`config.mk`:
```
export PLATFORM = ihp-sg13g2
export DESIGN_NAME = rv32f_decode_issue
export DESIGN_NICKNAME = d
export VERILOG_FILES = /design/src/rtl/rv32f_decode_issue_pkg.sv /design/src/rtl/rv32f_decode_issue_scoreboard.sv /design/src/rtl/rv32f_decode_issue.sv
export SDC_FILE = /design/constraint.sdc
export NUM_CORES = 1
export LEC_CHECK = 0
export BUFFER_PORTS_ARGS = -buffer_cell sg13g2_buf_2
export CORE_MARGIN = 24
export CORE_UTILIZATION = 35
export CTS_BUF_LIST = sg13g2_buf_8
export CTS_CLUSTER_DIAMETER = 30
export DETAILED_ROUTE_END_ITERATION = 8
export GPL_TIMING_DRIVEN = 0
export PLACE_DENSITY = 0.53
export REMOVE_ABC_BUFFERS = 1
export SLEW_MARGIN = 5
export SYNTH_ARGS = -nofsm -noshare
export SYNTH_HDL_FRONTEND = slang
export SYNTH_SLANG_ARGS = --single-unit
```
`constraint.sdc`:
```
create_clock -name clk -period 5.7 [get_ports clk]
set_input_delay 1.14 -clock clk [delete_from_list [all_inputs] [get_ports clk]]
set_output_delay 1.14 -clock clk [all_outputs]
set_load 0.02 [all_outputs]
```
`src/rtl/rv32f_decode_issue_pkg.sv`:
```
// rv32f_decode_issue_pkg: RV32F op/encoding types and the combinational instruction decoder
package rv32f_decode_issue_pkg;
  typedef enum logic [4:0] {
    OP_FLW, OP_FSW, OP_FMADD, OP_FMSUB, OP_FNMSUB, OP_FNMADD,
    OP_FADD, OP_FSUB, OP_FMUL, OP_FDIV, OP_FSQRT,
    OP_FSGNJ, OP_FSGNJN, OP_FSGNJX, OP_FMIN, OP_FMAX,
    OP_FCVT_W_S, OP_FCVT_WU_S, OP_FMV_X_W, OP_FEQ, OP_FLT, OP_FLE, OP_FCLASS,
    OP_FCVT_S_W, OP_FCVT_S_WU, OP_FMV_W_X, OP_ILLEGAL
  } rv32f_op_t;
  typedef enum logic [2:0] {
    RM_RNE = 3'b000, RM_RTZ = 3'b001, RM_RDN = 3'b010, RM_RUP = 3'b011,
    RM_RMM = 3'b100, RM_DYN = 3'b111
  } rv32f_rm_t;
  localparam logic [6:0] OPC_LOAD_FP  = 7'b0000111;
  localparam logic [6:0] OPC_STORE_FP = 7'b0100111;
  localparam logic [6:0] OPC_FMADD    = 7'b1000011;
  localparam logic [6:0] OPC_FMSUB    = 7'b1000111;
  localparam logic [6:0] OPC_FNMSUB   = 7'b1001011;
  localparam logic [6:0] OPC_FNMADD   = 7'b1001111;
  localparam logic [6:0] OPC_OP_FP    = 7'b1010011;
  localparam logic [6:0] F7_FADD      = 7'b0000000;
  localparam logic [6:0] F7_FSUB      = 7'b0000100;
  localparam logic [6:0] F7_FMUL      = 7'b0001000;
  localparam logic [6:0] F7_FDIV      = 7'b0001100;
  localparam logic [6:0] F7_FSQRT     = 7'b0101100;
  localparam logic [6:0] F7_FSGNJ     = 7'b0010000;
  localparam logic [6:0] F7_FMINMAX   = 7'b0010100;
  localparam logic [6:0] F7_FCVT_W    = 7'b1100000;
  localparam logic [6:0] F7_FMV_X     = 7'b1110000;
  localparam logic [6:0] F7_FCMP      = 7'b1010000;
  localparam logic [6:0] F7_FCVT_S    = 7'b1101000;
  localparam logic [6:0] F7_FMV_W     = 7'b1111000;
  localparam logic [2:0] F3_WORD      = 3'b010;
  typedef struct packed {
    rv32f_op_t   op;
    logic [4:0]  rd;
    logic [4:0]  rs1;
    logic [4:0]  rs2;
    logic [4:0]  rs3;
    logic [2:0]  rm;
    logic [31:0] imm;
    logic        use_rs1;
    logic        use_rs2;
    logic        use_rs3;
    logic        fp_write;
    logic        int_write;
    logic        illegal;
  } rv32f_dec_t;

  function automatic rv32f_dec_t rv32f_decode(input logic [31:0] i);
    rv32f_dec_t d;
    logic [2:0] f3;
    logic [4:0] r2;
    logic rnd;
    logic bad;
    f3 = i[14:12];
    r2 = i[24:20];
    d = '0;
    d.rd = i[11:7];
    d.rs1 = i[19:15];
    d.rs2 = r2;
    d.rs3 = i[31:27];
    d.rm = f3;
    d.op = OP_ILLEGAL;
    rnd = 1'b0;
    bad = 1'b0;
    case (i[6:0])
      OPC_LOAD_FP: begin
        d.op = OP_FLW; d.imm = {{20{i[31]}}, i[31:20]}; d.fp_write = 1'b1; bad = f3 != F3_WORD;
      end
      OPC_STORE_FP: begin
        d.op = OP_FSW; d.imm = {{20{i[31]}}, i[31:25], i[11:7]}; d.use_rs2 = 1'b1; bad = f3 != F3_WORD;
      end
      OPC_FMADD, OPC_FMSUB, OPC_FNMSUB, OPC_FNMADD: begin
        // opcode bits [3:2] select among the four fused ops in enum order
        d.op = rv32f_op_t'(OP_FMADD + 5'(i[3:2]));
        {d.use_rs1, d.use_rs2, d.use_rs3, d.fp_write, rnd} = 5'b11111;
        bad = i[26:25] != 2'b00;
      end
      OPC_OP_FP: case (i[31:25])
        F7_FADD, F7_FSUB, F7_FMUL, F7_FDIV: begin
          d.op = rv32f_op_t'(OP_FADD + 5'(i[28:27]));
          {d.use_rs1, d.use_rs2, d.fp_write, rnd} = 4'b1111;
        end
        F7_FSQRT: begin
          d.op = OP_FSQRT; {d.use_rs1, d.fp_write, rnd} = 3'b111; bad = r2 != 5'd0;
        end
        F7_FSGNJ: begin
          d.op = rv32f_op_t'(OP_FSGNJ + 5'(f3[1:0])); {d.use_rs1, d.use_rs2, d.fp_write} = 3'b111; bad = f3 > 3'b010;
        end
        F7_FMINMAX: begin
          d.op = f3[0] ? OP_FMAX : OP_FMIN; {d.use_rs1, d.use_rs2, d.fp_write} = 3'b111; bad = f3 > 3'b001;
        end
        F7_FCVT_W: begin
          d.op = r2[0] ? OP_FCVT_WU_S : OP_FCVT_W_S; {d.use_rs1, d.int_write, rnd} = 3'b111; bad = r2 > 5'd1;
        end
        F7_FMV_X: begin
          d.op = f3[0] ? OP_FCLASS : OP_FMV_X_W; {d.use_rs1, d.int_write} = 2'b11;
          bad = f3 > 3'b001 || r2 != 5'd0;
        end
        F7_FCMP: begin
          d.op = f3 == 3'b010 ? OP_FEQ : f3 == 3'b001 ? OP_FLT : OP_FLE;
          {d.use_rs1, d.use_rs2, d.int_write} = 3'b111; bad = f3 > 3'b010;
        end
        F7_FCVT_S: begin
          d.op = r2[0] ? OP_FCVT_S_WU : OP_FCVT_S_W; {d.fp_write, rnd} = 2'b11; bad = r2 > 5'd1;
        end
        F7_FMV_W: begin
          d.op = OP_FMV_W_X; d.fp_write = 1'b1; bad = r2 != 5'd0;
        end
        default: bad = 1'b1;
      endcase
      default: bad = 1'b1;
    endcase
    if (rnd && (f3 == 3'b101 || f3 == 3'b110)) bad = 1'b1;
    if (bad) begin
      d.op = OP_ILLEGAL;
      d.imm = '0;
      {d.use_rs1, d.use_rs2, d.use_rs3, d.fp_write, d.int_write} = '0;
      d.illegal = 1'b1;
    end
    return d;
  endfunction
endpackage

```
`src/rtl/rv32f_decode_issue_scoreboard.sv`:
```
// rv32f_decode_issue_scoreboard: pending-write mask over f0-f31 with RAW/WAW hazard lookup
module rv32f_decode_issue_scoreboard #(
  parameter bit SCOREBOARD_ENABLE = 1'b1,
  parameter bit WB_BYPASS = 1'b1
) (
  input  logic        clk,
  input  logic        rst,
  input  logic        set_en,
  input  logic [4:0]  set_rd,
  input  logic        wb_valid,
  input  logic [4:0]  wb_rd,
  input  logic        kill_en,
  input  logic [4:0]  kill_rd,
  input  logic [4:0]  rs1,
  input  logic [4:0]  rs2,
  input  logic [4:0]  rs3,
  input  logic [4:0]  rd,
  input  logic        use_rs1,
  input  logic        use_rs2,
  input  logic        use_rs3,
  input  logic        use_rd,
  output logic        hazard
);
  logic [31:0] pending, wb_mask, view;
  always_comb begin
    wb_mask = wb_valid ? 32'd1 << wb_rd : '0;
    view = WB_BYPASS ? pending & ~wb_mask : pending;
    hazard = SCOREBOARD_ENABLE &&
             ((use_rs1 && view[rs1]) || (use_rs2 && view[rs2]) ||
              (use_rs3 && view[rs3]) || (use_rd && view[rd]));
  end
  // clears apply first so a same-cycle set on the same register wins
  always_ff @(posedge clk)
    if (rst) pending <= '0;
    else pending <= (pending & ~wb_mask & ~(kill_en ? 32'd1 << kill_rd : '0)) |
                    (set_en ? 32'd1 << set_rd : '0);
endmodule

```
`src/rtl/rv32f_decode_issue.sv`:
```
// rv32f_decode_issue: RV32F decode/issue stage with hazard scoreboard and one-entry output register
module rv32f_decode_issue
  import rv32f_decode_issue_pkg::*;
#(
  parameter bit SCOREBOARD_ENABLE = 1'b1,
  parameter bit WB_BYPASS = 1'b1
) (
  input  logic        clk,
  input  logic        rst,
  input  logic        inst_valid,
  output logic        inst_ready,
  input  logic [31:0] inst_data,
  input  logic [31:0] inst_pc,
  output logic        out_valid,
  input  logic        out_ready,
  output logic [4:0]  out_op,
  output logic [4:0]  out_rd,
  output logic [4:0]  out_rs1,
  output logic [4:0]  out_rs2,
  output logic [4:0]  out_rs3,
  output logic [2:0]  out_rm,
  output logic [31:0] out_imm,
  output logic [31:0] out_pc,
  output logic        out_fp_write,
  output logic        out_int_write,
  output logic        out_illegal,
  input  logic        wb_valid,
  input  logic [4:0]  wb_rd,
  input  logic        flush
);
  rv32f_dec_t dec;
  logic hazard, in_hs;
  assign dec = rv32f_decode(inst_data);
  assign inst_ready = !flush && (!out_valid || out_ready) && !hazard;
  assign in_hs = inst_valid && inst_ready;

  rv32f_decode_issue_scoreboard #(
    .SCOREBOARD_ENABLE(SCOREBOARD_ENABLE),
    .WB_BYPASS(WB_BYPASS)
  ) u_sb (
    .clk(clk),
    .rst(rst),
    .set_en(in_hs && dec.fp_write),
    .set_rd(dec.rd),
    .wb_valid(wb_valid),
    .wb_rd(wb_rd),
    .kill_en(flush && out_valid && !out_ready && out_fp_write),
    .kill_rd(out_rd),
    .rs1(dec.rs1),
    .rs2(dec.rs2),
    .rs3(dec.rs3),
    .rd(dec.rd),
    .use_rs1(dec.use_rs1),
    .use_rs2(dec.use_rs2),
    .use_rs3(dec.use_rs3),
    .use_rd(dec.fp_write),
    .hazard(hazard)
  );

  always_ff @(posedge clk)
    if (rst) begin
      out_valid <= 1'b0;
      {out_op, out_rd, out_rs1, out_rs2, out_rs3, out_rm} <= '0;
      {out_imm, out_pc, out_fp_write, out_int_write, out_illegal} <= '0;
    end else if (in_hs) begin
      out_valid <= 1'b1;
      out_op <= dec.op;
      out_rd <= dec.rd;
      out_rs1 <= dec.rs1;
      out_rs2 <= dec.rs2;
      out_rs3 <= dec.rs3;
      out_rm <= dec.rm;
      out_imm <= dec.imm;
      out_pc <= inst_pc;
      out_fp_write <= dec.fp_write;
      out_int_write <= dec.int_write;
      out_illegal <= dec.illegal;
    end else if (flush || out_ready) out_valid <= 1'b0;
endmodule

```
# [Word level (Yosys, flattened, before mapping)]
# Cells that the tools add are included.
[op_classes] eq_ne=23 muxes=38 n_lt_le_gt_ge=7 reduce_logical=40 addsub=3 bitwise_logic=5 shifts=3 div=0 n_mul=0
[ops] cell="$mux 32" n=3
[ops] cell="$shl 1x5->32 const A" n=3
[ops] cell="$eq 7x7->1 const B" n=10
[ops] cell="$and 32x32->32" n=2
[ops] cell="$not 32->32" n=2
[ops] cell="$pmux 32 s2" n=1
[ops] cell="$pmux 5 s9" n=1
[ops] cell="$mux 38" n=1
[ops] cell="$or 32x32->32" n=1
[ops] cell="$lt 5x6->1 const B" n=4
[ops] cell="$bmux 1 s5" n=4
[ops] cell="$pmux 5 s4" n=1
[ops] cell="$mux 1" n=17
[ops] cell="$eq 7x3->1 const B" n=2
[ops] cell="$eq 7x4->1 const B" n=2
[ops] cell="$eq 7x5->1 const B" n=2
[ops] cell="$eq 7x6->1 const B" n=2
[ops] cell="$reduce_or 7->1" n=2
[ops] cell="$logic_and 1x1->1" n=12
[ops] cell="$reduce_or 10->1" n=1
[ops] cell="$reduce_or 5->1" n=2
[ops] cell="$reduce_or 9->1" n=1
[ops] cell="$pmux 1 s2" n=4
[ops] cell="$reduce_or 2->1" n=4
[ops] cell="22 further kinds" n=35
[word_totals] elab_cells=132 inputBits=75 latchBits=0 reg_bits=128 memories=0 ramBits=0 out_inout_bits=97 mem_bits_ro=0

# [Longest topological paths before layout]
# Gate-level depths: netlist of the first run.
[logic_depth] word_depth=17 ltp_mapped=16 mapped_depth_nobuf=10

# [By module]
# A second synthesis of the first run with hierarchy kept.
[unflattened] cells_unflattened=966 area_unflattened_um2=13630.4
[modules_own_cells] mod="rv32f_decode_issue" area_per_inst_um2=7384.0 seq_area_each_um2=3723.1 n_inst=1 cells_per_inst=487
[modules_own_cells] mod="rv32f_decode_issue_scoreboard" area_per_inst_um2=6246.4 seq_area_each_um2=1567.6 n_inst=1 cells_per_inst=479

# [Worst setup path after synthesis of the first run]
# OpenSTA, ideal clock, no wires.
[synth_timing] path_type="in2out" start="input wb_rd[0]" end="output inst_ready" arrival_time_ps=2858 path_buffers=4 t_required_ps=4560 setup_slack_ps=1702 cell_stages=13 cell_sequence="buf_8 -> nor2b_2 -> buf_4 -> nand3_1 -> and2_1 -> mux4_1 -> a221oi_1 -> nand3_1 -> a221oi_1 -> a21oi_2 -> buf_2 -> buf_2 -> nor3_1"
[synth_between] elab_chain_len=12
[synth_lines] item="start, declared" line_no="rv32f_decode_issue.sv:28" rtl="input logic [4:0] wb_rd,"
[synth_lines] item="$shl 1x5->32 (*)" line_no="rv32f_decode_issue_scoreboard.sv:26" rtl="wb_mask = wb_valid ? 32'd1 << wb_rd : '0;"
[synth_lines] item="$mux 32 (*)" line_no="rv32f_decode_issue_scoreboard.sv:26"
[synth_lines] item="$not 32->32 (*)" line_no="rv32f_decode_issue_scoreboard.sv:27" rtl="view = WB_BYPASS ? pending & ~wb_mask : pending;"
[synth_lines] item="$and 32x32->32 (*)" line_no="rv32f_decode_issue_scoreboard.sv:27"
[synth_lines] item="$bmux 1 s5" line_no="rv32f_decode_issue_scoreboard.sv:29" rtl="((use_rs1 && view[rs1]) || (use_rs2 && view[rs2]) ||"
[synth_lines] item="$mux 1 (not written as such)" line_no="rv32f_decode_issue_scoreboard.sv:29"
[synth_lines] item="$logic_and 1x1->1" line_no="rv32f_decode_issue_scoreboard.sv:29"
[synth_lines] item="$logic_or 1x1->1 (2 in a row)" line_no="rv32f_decode_issue_scoreboard.sv:29"
[synth_lines] item="$logic_or 1x1->1 (*)" line_no="rv32f_decode_issue_scoreboard.sv:30" rtl="(use_rs3 && view[rs3]) || (use_rd && view[rd]));"
[synth_lines] item="$logic_not 1->1 (*)" line_no="rv32f_decode_issue.sv:34" rtl="assign inst_ready = !flush && (!out_valid || out_ready) && !hazard;"
[synth_lines] item="$logic_and 1x1->1 (*)" line_no="rv32f_decode_issue.sv:34"
[synth_lines] item="end, declared" line_no="rv32f_decode_issue.sv:11" rtl="output logic inst_ready,"
# Every way passes the cells marked *; elsewhere a longest branch is shown, timed or not. The select of a mux whose other input is x is not followed.

# [Worst setup path after layout of the first run]
[layout_timing] start="input wb_rd[2]" end="output inst_ready"
# The elaborated chain is that of the path after synthesis.

==> results.md, run 1 <==
Run status:
- The flow ran to the end, but the final reports show violations.
- The final reports fail on fanout limit.

GRT:
- The first global-routing pass estimated 66200 µm of wire.
- The total track usage is 9.60%.
- The via count of the first global-routing pass came to 8671.
- Entering global routing, the biggest net connects 17 pins.
- For this run the aggregate overflow at the end of global routing stands at 0.
- The initial antenna violation count is 0.

Critical path:
- The critical path in this run is classified as in2out.
- STA classifies the critical path endpoint as an output port.
- The worst path required time is 4.56 ns.
- Among the stages of the critical path, the cell type that occurs most often is buf_1.
- The cell with the biggest individual delay on the critical path is nor2b_1.
- The worst setup path is launched from an input port.
- The signal on the critical path passes through buf_2 > nor2b_1 > nand3_1 > and2_1 > mux4_1 > a221oi_1 > nand3_1 > a221oi_1 > a21oi_2 > buf_1 > buf_1 > buf_1 > nor3_1 > buf_2.
- The delay of the slowest critical-path stage is 0.43 ns.
- The maximum fanout along the worst path is 8.
- The arrival time reported for the critical path endpoint is 3.99 ns.

Placed design:
- The number of buffers inserted by port buffering is 171.
- The HPWL after detailed placement is 36800 µm.
- The worst setup timing slack at the placement stage is 0.573 ns.
- The cell area reported after detailed placement is 15900 µm².
- At the end of routability-driven placement, the weighted congestion stood at 0.574.

Pwr:
- Combinational cells account for 11.5% of the total power.
- The maximum vdd ir drop is 2.17 mV.
- Net switching is 19.7% of the power.
- The analysis attributes to net switching a power of 0.328 mW.
- Of the total power, the clock network draws 25.1%.
- The sequential fraction of design power is 63.4%.
- In this run the power density over the cells is 102 nW/µm².
- The internal power is 1.33 mW.
- The cell leakage power is 1410 nW.

Clocking:
- The maximum level of the CTS H-tree is 4.
- TritonCTS built the clock tree.
- The clock passes through at most 2 buffers.
- Gates resized during post-CTS repair numbered 0.
- The later pin in the worst-skew pair is clocked with a latency of 0.24 ns.
- Counting the buffers created by CTS gives 17.
- The number of buffers inserted by hold repair at cts is 0.
- Buffers added to address setup during post-CTS repair amount to 0.
- Clock tree synthesis found a total of 108 sinks.
- The clock transition time at the flip-flop clock pins of the worst setup and hold paths is 0.04 ns.
- The CTS root buffer is buf_8.

Synth:
- After synthesis, the cell types taking the most area are dfrbpq_1 38%, o21ai_1 11%, nand3_1 9.4%, a21oi_1 6.6%, buf_1 5.2%.
- In the synthesized netlist, the cells that appear most often are 164 x o21ai_1, 143 x nand3_1, 108 x dfrbpq_1, 100 x a21oi_1, 99 x buf_1.
- The number of library cell types mapped by synthesis is 35.
- For this run, the leading register cell type out of synthesis is dfrbpq_1.
- The average instance area after synthesis is 13.3 µm².
- In this run the biggest area consumer among cell types represents 38.2% of the synthesized area.
- The post-synthesis sequential area ratio is 38.2%.
- The post-synthesis cell count is 1038.
- The count of yosys warnings during synthesis is 1.
- The cell with the most instances after synthesis is o21ai_1.
- The biggest area contributor in the post-synthesis netlist is dfrbpq_1.
- The synthesized netlist occupies a cell area of 13800 µm².
- Counting flops and latches in the post-synthesis netlist gives 108.

STA:
- The worst path uses 90.0% of the clock period.
- The final max-slew violation count came to 0.
- Setup slack on the critical path of the routed design comes to 0.571 ns.
- The headroom to the max-slew limit is 76.5%.
- The total count of hold-check failures in the final report is 0.
- Setup repair after global routing left no endpoint under its margin.
- On the final layout, the worst clock skew is 0.0132 ns.
- Setup violations remaining at the end of the flow were counted as 0.
- Static timing analysis puts the maximum clock frequency at 195 MHz.
- The actual transition at the worst max-transition pin is 0.590 ns.
- Hold timing on the final database bottoms out at a slack of 0.302 ns.
- The max-fanout violation count came to 1.
- For the final routed database, the setup TNS stands at 0 ns.
- Counting I/O delays and the setup requirement, the final critical path takes 5.13 ns.

Finish:
- The final instance area is 16300 µm².
- The final net count is 1391.
- The repair_antennas step left the layout with diodes totalling 0.
- The layout has 2528 filler cells.
- The area growth from synthesis to layout is 17.7%.
- The utilization of the core after routing is 42.5%.
- Cells with a size suffix above 1 make up 14.7% of the layout.

Floorplanning:
- The die footprint is 61000 µm².
- The starting density of the core is 36.1%.
- The total number of tap cells is 0.
- Row generation in the floorplan step produced 51 rows.
- The horizontal extent of the die is 247 µm.
- The area of the core region is 38300 µm².
- The die span in y is 247 µm.
- The number of I/O pins is 172.

Flow run:
- The max-cap violation count is 0.

Route:
- The number of optimization iterations in the first detailed-route pass is 5.
- In this run the remaining antenna-violating nets after routing total 0.
- After detailed routing, the number of vias per cell comes to 6.51.
- The final route contains 8582 vias.
- The iteration-0 DRC count of the detailed router is 552.
- The DRC violation count after routing is 0.
- The routed wirelength normalized by instance count is 34.2 µm.
- The final routed wirelength across all metal layers is 45000 µm.

Min path:
- The path class of the tightest hold or removal check is reg2reg.
==> routing by layer <==
layer   vias up  wire length, µm  GRT usage (%)
Metal2     4059            21800           23.0
Metal5        -               45              0
Metal3      315            20900           15.8
Metal1     4198                -              -
Metal4       10             2330          0.380
==> kinds of logic after synthesis <==
logic type | synth area share, %
flip-flops | 38.2
AND/OR/NAND/NOR | 29.7
multiplexers | 2.03
XOR/XNOR | 0.105
buffers and inverters | 8.83
other | 0.0524
AO/OA/AOI/OAI | 21.1
==> cells in the final DEF, fill, tap and decap left out <==
cell type,instances
nand2_2,1
a21oi_1,100
a221oi_1,15
a22oi_1,20
and4_1,2
or3_1,4
o21ai_1,164
a21oi_2,1
inv_1,27
or2_1,7
buf_8,17
and3_1,2
nand3_1,143
nor2_1,69
nand3b_1,12
and2_1,21
xnor2_1,1
nor4_1,15
nor2_2,3
nor2b_1,35
nor2b_2,1
buf_2,171
buf_1,110
nand2_1,66
mux4_1,5
dfrbpq_1,108
or4_1,4
nand2b_1,38
tiehi,108
nand4_1,24
a21o_1,6
nor3_1,13
mux2_1,5
==> stage by stage <==
stage	power [mW]	instances
detailed placement	1.25	1297
CTS	1.67	1318
finish	1.66	1318
global placement	1.25	1187
floorplan	1.15	1016
global route	1.72	1318
==> registers in the layout, indices dropped and copies added (netlist names), 5 cells and up <==
register,cells
out_rs2,5
out_imm,12
out_rs1,5
u_sb.pending,32
out_rd,5
out_op,5
out_rs3,5
out_pc,32
==> critical path: cells and delay by family <==
kind,cells,cell delay [ns]
AO/OA/AOI/OAI,3,0.65
AND/OR/NAND/NOR,5,1.18
multiplexers,1,0.23
buffers and inverters,5,0.78
==> power groups by stage <==
stage	logic [mW]	registers (mW)	clock network (mW)
6_report	0.191	1.05	0.417
3_3_place_gp	0.180	1.07	0
5_1_grt	0.210	1.05	0.460
4_1_cts	0.190	1.05	0.430
2_1_floorplan	0.0759	1.08	0
3_5_place_dp	0.189	1.07	0
==> final timing paths <==
kind	startpoint	end	slack, ns	cells past startpoint
worst max-delay path	wb_rd[2]	inst_ready	0.57	14
worst min-delay path	out_imm[7]	out_imm[7]	0.30	2
worst max register to register	u_sb.pending[28]	u_sb.pending[5]	3.12	9
worst min register to register	out_imm[7]	out_imm[7]	0.30	2
==> area by class of cell <==
cell class              instances  area (µm²)  area share, %
clock buffers                  17         401           2.46
clock inverters                 4        21.8          0.134
inverters                      23         125          0.768
multi-input cells             777        7320           44.9
flip-flops and latches        108        5290           32.5
tie cells                     108         784           4.81
repair buffers                281        2350           14.4
No activity file was read; power rests on OpenSTA's default activity.
==> run 2: changes to the inputs <==
--- a/config.mk
+++ b/config.mk
@@ -5,6 +5,7 @@
 export SDC_FILE = /design/constraint.sdc
 export NUM_CORES = 1
 export LEC_CHECK = 0
+export ABC_AREA = 1
 export BUFFER_PORTS_ARGS = -buffer_cell sg13g2_buf_2
 export CORE_MARGIN = 24
 export CORE_UTILIZATION = 35
@@ -12,8 +13,7 @@
 export CTS_CLUSTER_DIAMETER = 30
 export DETAILED_ROUTE_END_ITERATION = 8
 export GPL_TIMING_DRIVEN = 0
-export PLACE_DENSITY = 0.53
-export REMOVE_ABC_BUFFERS = 1
+export PLACE_DENSITY = 0.52
 export SLEW_MARGIN = 5
 export SYNTH_ARGS = -nofsm -noshare
 export SYNTH_HDL_FRONTEND = slang
==> run 2 against run 1 <==
  * The flow still finishes with violations (fanout limit)
  * Setup slack improved by 0.82 ns
  * Cell area grew 8.9%
  * First-iteration DRC count shrank 14%
  * Combinational power up 24%
  * Sequential share of layout area is 2.7 points lower
  * Critical path type unchanged
  * Critical path depth up 6
  * Area after synthesis grew 6.1%
  * Highest routed layer unchanged
  * Largest power group unchanged
  * Total power is 4.4% higher
  * Critical endpoint unchanged
  * Core utilization rose by 0.80 points
  * Clock-buffer cell count did not move
==> results.md, run 2 <==
Finish:
- The final net count is 1559.
- The share of final-layout standard cells stronger than drive strength 1 is 23.8%.
- The commonest non-fill, non-tap cell in the layout is nand2_1.
- After filler insertion, the fill cell instance count of the layout stands at 2699.
- The number of antenna diodes in the final layout is 0.
- The largest registers in the layout are out_pc (32), u_sb.pending (32), out_imm (12).
- The area growth from synthesis to layout is 20.8%.
- Leaving out fill and tap cells, the most frequent cells in the layout are 169 x nand2_1, 166 x buf_2, 128 x inv_1.

Pwr:
- In this run the static leakage power is 1510 nW.
- IR analysis of the VDD net gives a maximum drop of 1.79 mV.
- The design draws 1.73 mW.
- The power density over the cells is 97.7 nW/µm².

Clocking:
- The number of buffers inserted by post-CTS setup repair is 0.
- The clock buffer count from CTS is 17.
- Clock-pin slew was measured on the worst setup and hold paths at 0.03 ns.
- The number of sinks driven by the clock tree is 108.
- The maximum root-to-sink buffer count is 2.
- The maximum level of the CTS H-tree is 4.
- In this run the clock root is driven by a buf_8.
- The count of instances resized after the clock tree is built is 0.
- Clock latency on the worst-skew pair, taken at its later pin, is 0.25 ns.
- TritonCTS built the clock tree.
- Buffers inserted to repair hold after CTS numbered 0.

Floorplanning:
- The number of I/O pins is 172.
- The starting density of the core is 35.9%.
- The die span in y is 253 µm.
- The die covers 64000 µm².
- The total number of tap cells is 0.
- The cell row count is 53.
- In this run the standard cell core region covers 41000 µm².
- From left edge to right edge, the die measures 253 µm.

STA:
- The total count of hold-check failures in the final report is 0.
- The final clock period utilization by the worst path is 75.7%.
- The total negative slack for setup checks is 0 ns.
- The setup-violating endpoint count in the final report is 0.
- Measured against its own limit, the worst slew margin works out to 83.7%.
- The final max-slew violation count came to 0.
- Across all hold checks on the routed design, the worst slack comes to 0.284 ns.
- The maximum achievable frequency is 232 MHz.
- The minimum clock period after layout is 4.31 ns.
- Setup repair after global routing left no endpoint under its margin.
- The max-fanout violation count is 1.
- The actual transition at the worst max-transition pin is 0.409 ns.
- Between clock sinks in the finished design, the worst skew comes to 0.00987 ns.

Placed design:
- Port buffering added 154 buffers.
- The congestion estimate from routability-driven global placement came to 0.569.
- The HPWL after detailed placement is 38400 µm.

Route:
- The number of optimization iterations in the first detailed-route pass is 4.
- For this block, the routed nets add up to 46000 µm of wire.
- In the routed design, unresolved DRC markers number 0.
- The routed layout has 8588 vias.
- The iteration-0 DRC count of the detailed router is 475.
- In the routed layout, each cell is associated on average with a via count of 5.78.
- The number of nets with antenna violations after detailed routing is 0.
- After detailed routing, the average wire length per cell comes to 31.0 µm.

Critical path:
- The slack of the worst reg-to-reg path is 3.16 ns.
- The cell with the biggest individual delay on the critical path is buf_1.
- The worst setup path is launched from an input port.
- STA classifies the critical path endpoint as an output port.
- The number of buffer and inverter instances along the worst setup path is 7.
- The depth of the worst register-to-register path is 21.
- The largest single stage delay on the critical path is 0.19 ns.
- The cell with the most instances on the worst path is nand2_1.
- The maximum fanout along the worst path is 8.
- The worst path required time is 4.56 ns.
- The largest delay contributor family on the critical path is simple AND/OR/NAND/NOR gates.
- STA puts the critical path data arrival time at 3.17 ns.
- The worst register-to-register path begins at u_sb.pending[31].
- The worst register-to-register path ends at out_rd[4].
- The beginning of the critical path is wb_valid.
- The critical path is of the in2out type.
- The total stage count of the critical path is 20.
- The critical path goes through buf_2 > nor2b_1 > buf_4 > buf_1 > buf_8 > buf_1 > nand3_1 > nand2_1 > inv_1 > o21ai_1 > nand2_1 > nand2_1 > nand2_1 > nand2_1 > nand2_1 > a21oi_1 > nand2_1 > nand2_1 > and2_1 > buf_2.

Synth:
- The cell taking the most area after synthesis is dfrbpq_1.
- The top cell type by area accounts for 36.0% of the synthesized area.
- The post-synthesis sequential area ratio is 36.0%.
- The most used flip-flop cell after synthesis is dfrbpq_1.
- The fraction of the mapped netlist area in compound gates is 14.2%.
- The cell area after synthesis is 14700 µm².
- The portion of synthesized area spent on multiplexers is 0%.
- For this run, the number of Yosys warnings is 1.
- Counting flops and latches in the post-synthesis netlist gives 108.
- Each instance of the synthesized netlist takes up on average 12.9 µm².
- Synthesis instantiated 30 different standard cells from the library.
- The post-synthesis simple-gate area fraction is 36.3%.
- The xor/xnor share of the synthesized area is 0.0988%.
- In the post-synthesis netlist, the biggest area contributors are dfrbpq_1 36%, nand2_1 8.3%, nand3_1 7.7%, o21ai_1 6.5%, a21oi_1 5.6%.
- The commonest cells after synthesis are 169 x nand2_1, 124 x inv_1, 124 x nand3_1, 108 x dfrbpq_1, 106 x o21ai_1.
- The cell with the most instances after synthesis is nand2_1.
- The post-synthesis cell count is 1140.
- After synthesis, the largest family of logic cells by area is simple AND/OR/NAND/NOR gates.

GRT:
- The first global-routing pass estimated 67100 µm of wire.
- The via count of the first global-routing pass came to 8943.
- The largest net degree at the start of global routing is 17.
- The total congestion overflow after global routing is 0.
- The initial antenna violation count came to 0.
- The total track usage is 9.45%.

Min path:
- The startpoint of the tightest hold check path is out_rs1[1].
- The min-delay analysis places its worst path in the category reg2reg.
- The sink of the worst hold path is out_rs1[1].
- The cell depth of the worst hold path is 2.

Flow run:
- The max-cap violation count is 0.

Run status:
- The run finished, with violations left.
- The checks that failed: fanout limit.
## run 2: cell count changes in the layout (fill, tap and decap cells not counted), sizes merged, moves of 7 or more
cell | before | now
nor2 | 72 | 91
inv | 27 | 143
buf | 298 | 330
nand3 | 143 | 124
nand3b | 12 | 4
o21ai | 164 | 106
a221oi | 15 | 3
nand2b | 38 | 3
nand2 | 67 | 195
nor3 | 13 | 54
or2 | 7 | 0
nor4 | 15 | 1
and2 | 21 | 6
nor2b | 36 | 73
## run 2: worst max path at each step
stage / endpoint / slack (ns)
after global routing: inst_ready / 1.18
after floorplan: inst_ready / 2.35
after global placement: inst_ready / 1.79
after detailed placement: out_rd[4] / 1.40
final: inst_ready / 1.39
after CTS: inst_ready / 1.41
## run 2: final cells by class
cell class              count  area [µm²]  area share (%)
repair buffers            218        1860            10.5
clock buffers              17         401            2.26
tie cells                 108         784            4.41
clock inverters             4        21.8           0.123
inverters                 139         798            4.50
multi-input cells         797        7430            41.9
plain buffers              95        1160            6.56
flip-flops and latches    108        5290            29.8
## run 2: cell families (layout without fill, tap and decap cells)
| group | Yosys count | count (layout) |
|---|---|---|
| simple gates | 574 | 574 |
| buf+inv | 234 | 473 |
| compound gates | 222 | 222 |
| flops | 108 | 108 |
| other cells | 1 | 108 |
| xor+xnor | 1 | 1 |
## run 2: metal layers
| metal | up-vias | wire (µm) | global-route usage [%] |
|---|---|---|---|
| Metal1 | 4378 | - | - |
| Metal2 | 3936 | 21200 | 20.9 |
| Metal3 | 265 | 23000 | 17.1 |
| Metal5 | - | 84 | 0 |
| Metal4 | 9 | 1710 | 0.128 |
## run 2: worst reg2reg max path, stage delays in order (launching register included)
cell and delay [ns]:
dfrbpq_1 0.23, inv_1 0.05, a21oi_1 0.24, nand2_1 0.10
o21ai_1 0.06, nor2_1 0.08, nor2_1 0.06, nor2_1 0.05
nand3_1 0.04, nand3_1 0.07, nand2_1 0.05, nand2_1 0.05
nand2_1 0.04, nand2_1 0.09, nand3_1 0.08, buf_8 0.12
buf_16 0.09, buf_1 0.33, buf_8 0.17, buf_1 0.24
o21ai_1 0.11, a21oi_1 0.08
## run 2: stage by stage
| step | cell area, µm² | cells | setup slack [ns] | utilization (%) |
|---|---|---|---|---|
| 2_1_floorplan | 15500 | 1247 | 2.35 | - |
| 3_3_place_gp | 16900 | 1401 | 1.79 | 41.2 |
| 3_5_place_dp | 17300 | 1465 | 1.40 | 42.3 |
| 4_1_cts | 17800 | 1486 | 1.41 | 43.3 |
| 5_1_grt | 17800 | 1486 | 1.18 | 43.3 |
| 6_report | 17800 | 1486 | 1.39 | 43.3 |
## run 2: power breakdown
part / switching [mW] / internal (mW)
Clock: 0.210 / 0.220
Combinational: 0.149 / 0.0876
Sequential: 0.00838 / 1.06
Total: 0.367 / 1.37
==> run 3: changes to the inputs <==
--- a/config.mk
+++ b/config.mk
@@ -5,7 +5,7 @@
 export SDC_FILE = /design/constraint.sdc
 export NUM_CORES = 1
 export LEC_CHECK = 0
-export ABC_AREA = 1
+export ABC_AREA = 0
 export BUFFER_PORTS_ARGS = -buffer_cell sg13g2_buf_2
 export CORE_MARGIN = 24
 export CORE_UTILIZATION = 35
@@ -13,7 +13,7 @@
 export CTS_CLUSTER_DIAMETER = 30
 export DETAILED_ROUTE_END_ITERATION = 8
 export GPL_TIMING_DRIVEN = 0
-export PLACE_DENSITY = 0.52
+export PLACE_DENSITY = 0.55
 export SLEW_MARGIN = 5
 export SYNTH_ARGS = -nofsm -noshare
 export SYNTH_HDL_FRONTEND = slang
==> constraint.sdc (replaced) <==
create_clock -name clk -period 3.65 [get_ports clk]
set_input_delay 0.73 -clock clk [delete_from_list [all_inputs] [get_ports clk]]
set_output_delay 0.73 -clock clk [all_outputs]
set_load 0.02 [all_outputs]
==> run 3 against run 2 <==
  * The flow still finishes with violations (fanout limit)
  * Sequential power grew 54%
  * First-iteration DRC count grew 39%
  * Flip-flop and latch count is the same
  * Setup slack lost 1.3 ns
  * Hold slack gained 0.014 ns
  * Global-route usage grew 0.43 points
  * Non-clock buffer count grew 64
  * Clock power grew 53%
  * Final cell count shrank 4.8%
==> results.md, run 3 (synthesized netlist as in run 1, its figures left out) <==
Critical path:
- The critical path startpoint category is an input port.
- Counting buffers and inverters, the worst setup path is 17 cells deep.
- The largest delay contributor family on the critical path is buffers and inverters.
- The worst path required time is 2.92 ns.
- The slowest stage of the critical path belongs to the cell mux4_1.
- Traced cell by cell, the critical path runs through buf_2 > nor2b_1 > buf_2 > nand3_1 > and2_1 > mux4_1 > a221oi_1 > nand3_1 > a221oi_1 > buf_2 > a21oi_2 > buf_2 > buf_4 > buf_2 > buf_4 > nor3_2 > buf_2.
- The maximum fanout along the worst path is 8.
- In this design, the stage delay of the slowest critical-path cell is 0.23 ns.
- The cell with the most instances on the worst path is buf_2.
- The critical path in this run is classified as in2out.
- At the worst endpoint, the arrival time is 2.84 ns.
- The worst register-to-register path has a depth of 18.
- The endpoint type of the worst setup path is an output port.
- The critical path contains buffers and inverters numbering 8 combined.

Min path:
- The worst hold path belongs to the class reg2reg.
- The cell depth of the worst hold path is 2.

Floorplanning:
- The die covers 61000 µm².
- The cell row count is 51.
- The floorplan step set the die width to 247 µm.
- The area of the core region is 38300 µm².
- Pin placement for this block handled 172 I/O pins.
- The starting density of the core is 36.1%.
- The total number of tap cells is 0.
- The die span in y is 247 µm.

Pwr:
- Combinational logic is responsible for 12.0% of the overall power.
- Overall power consumption after layout is estimated at 2.62 mW.
- The cell leakage power is 1370 nW.
- The sequential fraction of design power is 62.8%.
- The internal power is 2.09 mW.
- The clock share of power is 25.2%.
- Of the total power, the share spent switching nets is 20.1%.
- The net switching power figure is 0.528 mW.
- IR analysis of the VDD net gives a maximum drop of 3.70 mV.
- In this run the power density over the cells is 152 nW/µm².

Clocking:
- The clock latency of the later-clocked register in the worst-skew pair is 0.24 ns.
- The number of sinks driven by the clock tree is 108.
- The CTS root buffer is buf_8.
- The H-tree was split into 4 levels.
- TritonCTS built the clock tree.
- After clock tree synthesis, the clock-pin slew on the worst setup and hold paths is 0.03 ns.
- Counting the buffers created by CTS gives 17.
- The number of buffers inserted by hold repair at cts is 0.
- The maximum root-to-sink buffer count is 2.

Finish:
- The final net count is 1487.
- The share of final-layout standard cells stronger than drive strength 1 is 16.7%.
- The number of cells in the finished layout apart from fillers is 1414.
- The number of antenna diodes in the final layout is 0.
- Compared with the post-synthesis result, the final layout area differs by 24.5%.
- The utilization of the core after routing is 45.0%.
- The largest registers in the layout are out_pc (32), u_sb.pending (32), out_imm (12).
- Leaving out fill and tap cells, the most frequent cell in the layout is buf_2.
- The top cell types in the final layout, fill and taps aside, are 191 x buf_2, 173 x buf_1, 164 x o21ai_1.

Run status:
- The final reports fail on fanout limit.
- The run finished, with violations left.

STA:
- Setup violations remaining at the end of the flow were counted as 0.
- The clock period could shrink to 3.57 ns.
- The max-fanout violation count is 1.
- Derived from the worst setup path, the maximum achievable clock frequency is 280 MHz.
- The final clock period utilization by the worst path is 97.8%.
- The final max-slew violation count was 0.
- For the pin with the worst max-slew slack, the measured transition is 0.561 ns.
- Setup slack on the critical path of the routed design comes to 0.0808 ns.
- The worst pin sits at a relative slew slack of 77.6%.
- The total negative slack for setup checks is 0 ns.
- The clock skew after layout is 0.00642 ns.
- The total count of hold-check failures in the final report came to 0.

Placed design:
- The number of buffers inserted by port buffering is 154.
- The HPWL after detailed placement is 38400 µm.
- At the placement stage, the worst setup path has a slack of -0.354 ns.
- In this run, placement finished with an instance count of 1370.
- The weighted congestion reported at the end of routability-driven placement is 0.582.

GRT:
- The via count of the first global-routing pass is 8937.
- The total congestion overflow after global routing is 0.
- Entering global routing, the biggest net connects 17 pins.
- The initial antenna violation count is 0.
- In the global route stage, overall resource usage came out at 9.88%.
- The global-route wire length before repair is 67600 µm.

Flow run:
- The max-cap violation count is 0.

Route:
- The Metal2 wire length is 21300 µm.
- In this run, the number of DRC markers left after iteration 0 of detailed routing was 660.
- Dividing the detail-routed wire length by the instance count gives 33.1 µm.
- The Metal3 wire length is 21800 µm.
- For this block, the via count after detailed routing is 9139.
- The number of optimization iterations in the first detailed-route pass is 5.
- The DRC violation count after routing is 0.
- The final routed wirelength across all metal layers is 46800 µm.
- Detailed routing placed a total of 3450 µm of wire on Metal4.
- The count of nets left with antenna violations once routing finished came out at 0.
- Using the TritonRoute via totals, the vias-per-cell ratio works out to 6.46.
[run 3: cell count changes in the layout (fill, tap and decap cells not counted), sizes merged, moves of 15 or more]
cell,before,now
o21ai,106,164
nand2b,3,38
nor2b,73,36
nand2,195,67
and2,6,21
nand3,124,143
nor3,54,13
buf,330,394
inv,143,27
nor2,91,72
[run 3: layout make-up]
type / count / area, µm²
Fill cell: 2481 / 21100
Sequential cell: 108 / 5290
Timing Repair Buffer: 249 / 2130
Buffer: 128 / 1100
Inverter: 23 / 127
Multi-Input combinational cell: 777 / 7380
Clock buffer: 17 / 401
Tie cell: 108 / 784
Clock inverter: 4 / 21.8
[run 3: worst reg2reg max path, stage by stage, from the launching register on]
cell	delay [ns]
dfrbpq_1	0.17
inv_1	0.04
a21o_1	0.06
buf_1	0.18
nand3b_1	0.12
nand3_1	0.10
nor4_2	0.14
a22oi_1	0.10
a22oi_1	0.09
buf_2	0.11
buf_1	0.10
and4_1	0.19
buf_8	0.10
buf_16	0.07
buf_1	0.14
buf_2	0.14
buf_1	0.19
nand3_1	0.11
o21ai_1	0.05
[run 3: final timing paths]
path              slack, ns         end        startpoint
setup / recovery       0.08  inst_ready          wb_rd[2]
hold / removal         0.30   out_op[2]         out_op[2]
setup reg to reg       1.32  out_imm[1]  u_sb.pending[23]
hold reg to reg        0.30   out_op[2]         out_op[2]
[run 3: routing by layer]
metal   track usage [%]  up-vias  share of wire (%)
Metal1                -     4378                  -
Metal3             16.7      488                 47
Metal4            0.479       18                7.4
Metal5                0        -               0.38
Metal2             23.0     4255                 46
[run 3: what timing repair did]
action / CTS / global route
pin swaps: 9 / 6
resized for setup: 11 / 18
endpoints found under the setup margin: 1 / 1
setup buffers: 15 / 9
[run 3: power by group through the flow]
stage	Combinational, mW	Clock, mW	Sequential, mW
after floorplan	0.159	0	1.68
after global placement	0.290	0	1.66
after detailed placement	0.305	0	1.66
after CTS	0.308	0.676	1.65
after global routing	0.343	0.721	1.65
final	0.314	0.661	1.65
[run 3: per-stage QoR]
step                area, µm²  hold WS [ns]
global placement        16000         0.290
CTS                     17100         0.304
floorplan               14600         0.337
detailed placement      16500         0.293
global route            17200         0.319
finish                  17200         0.299
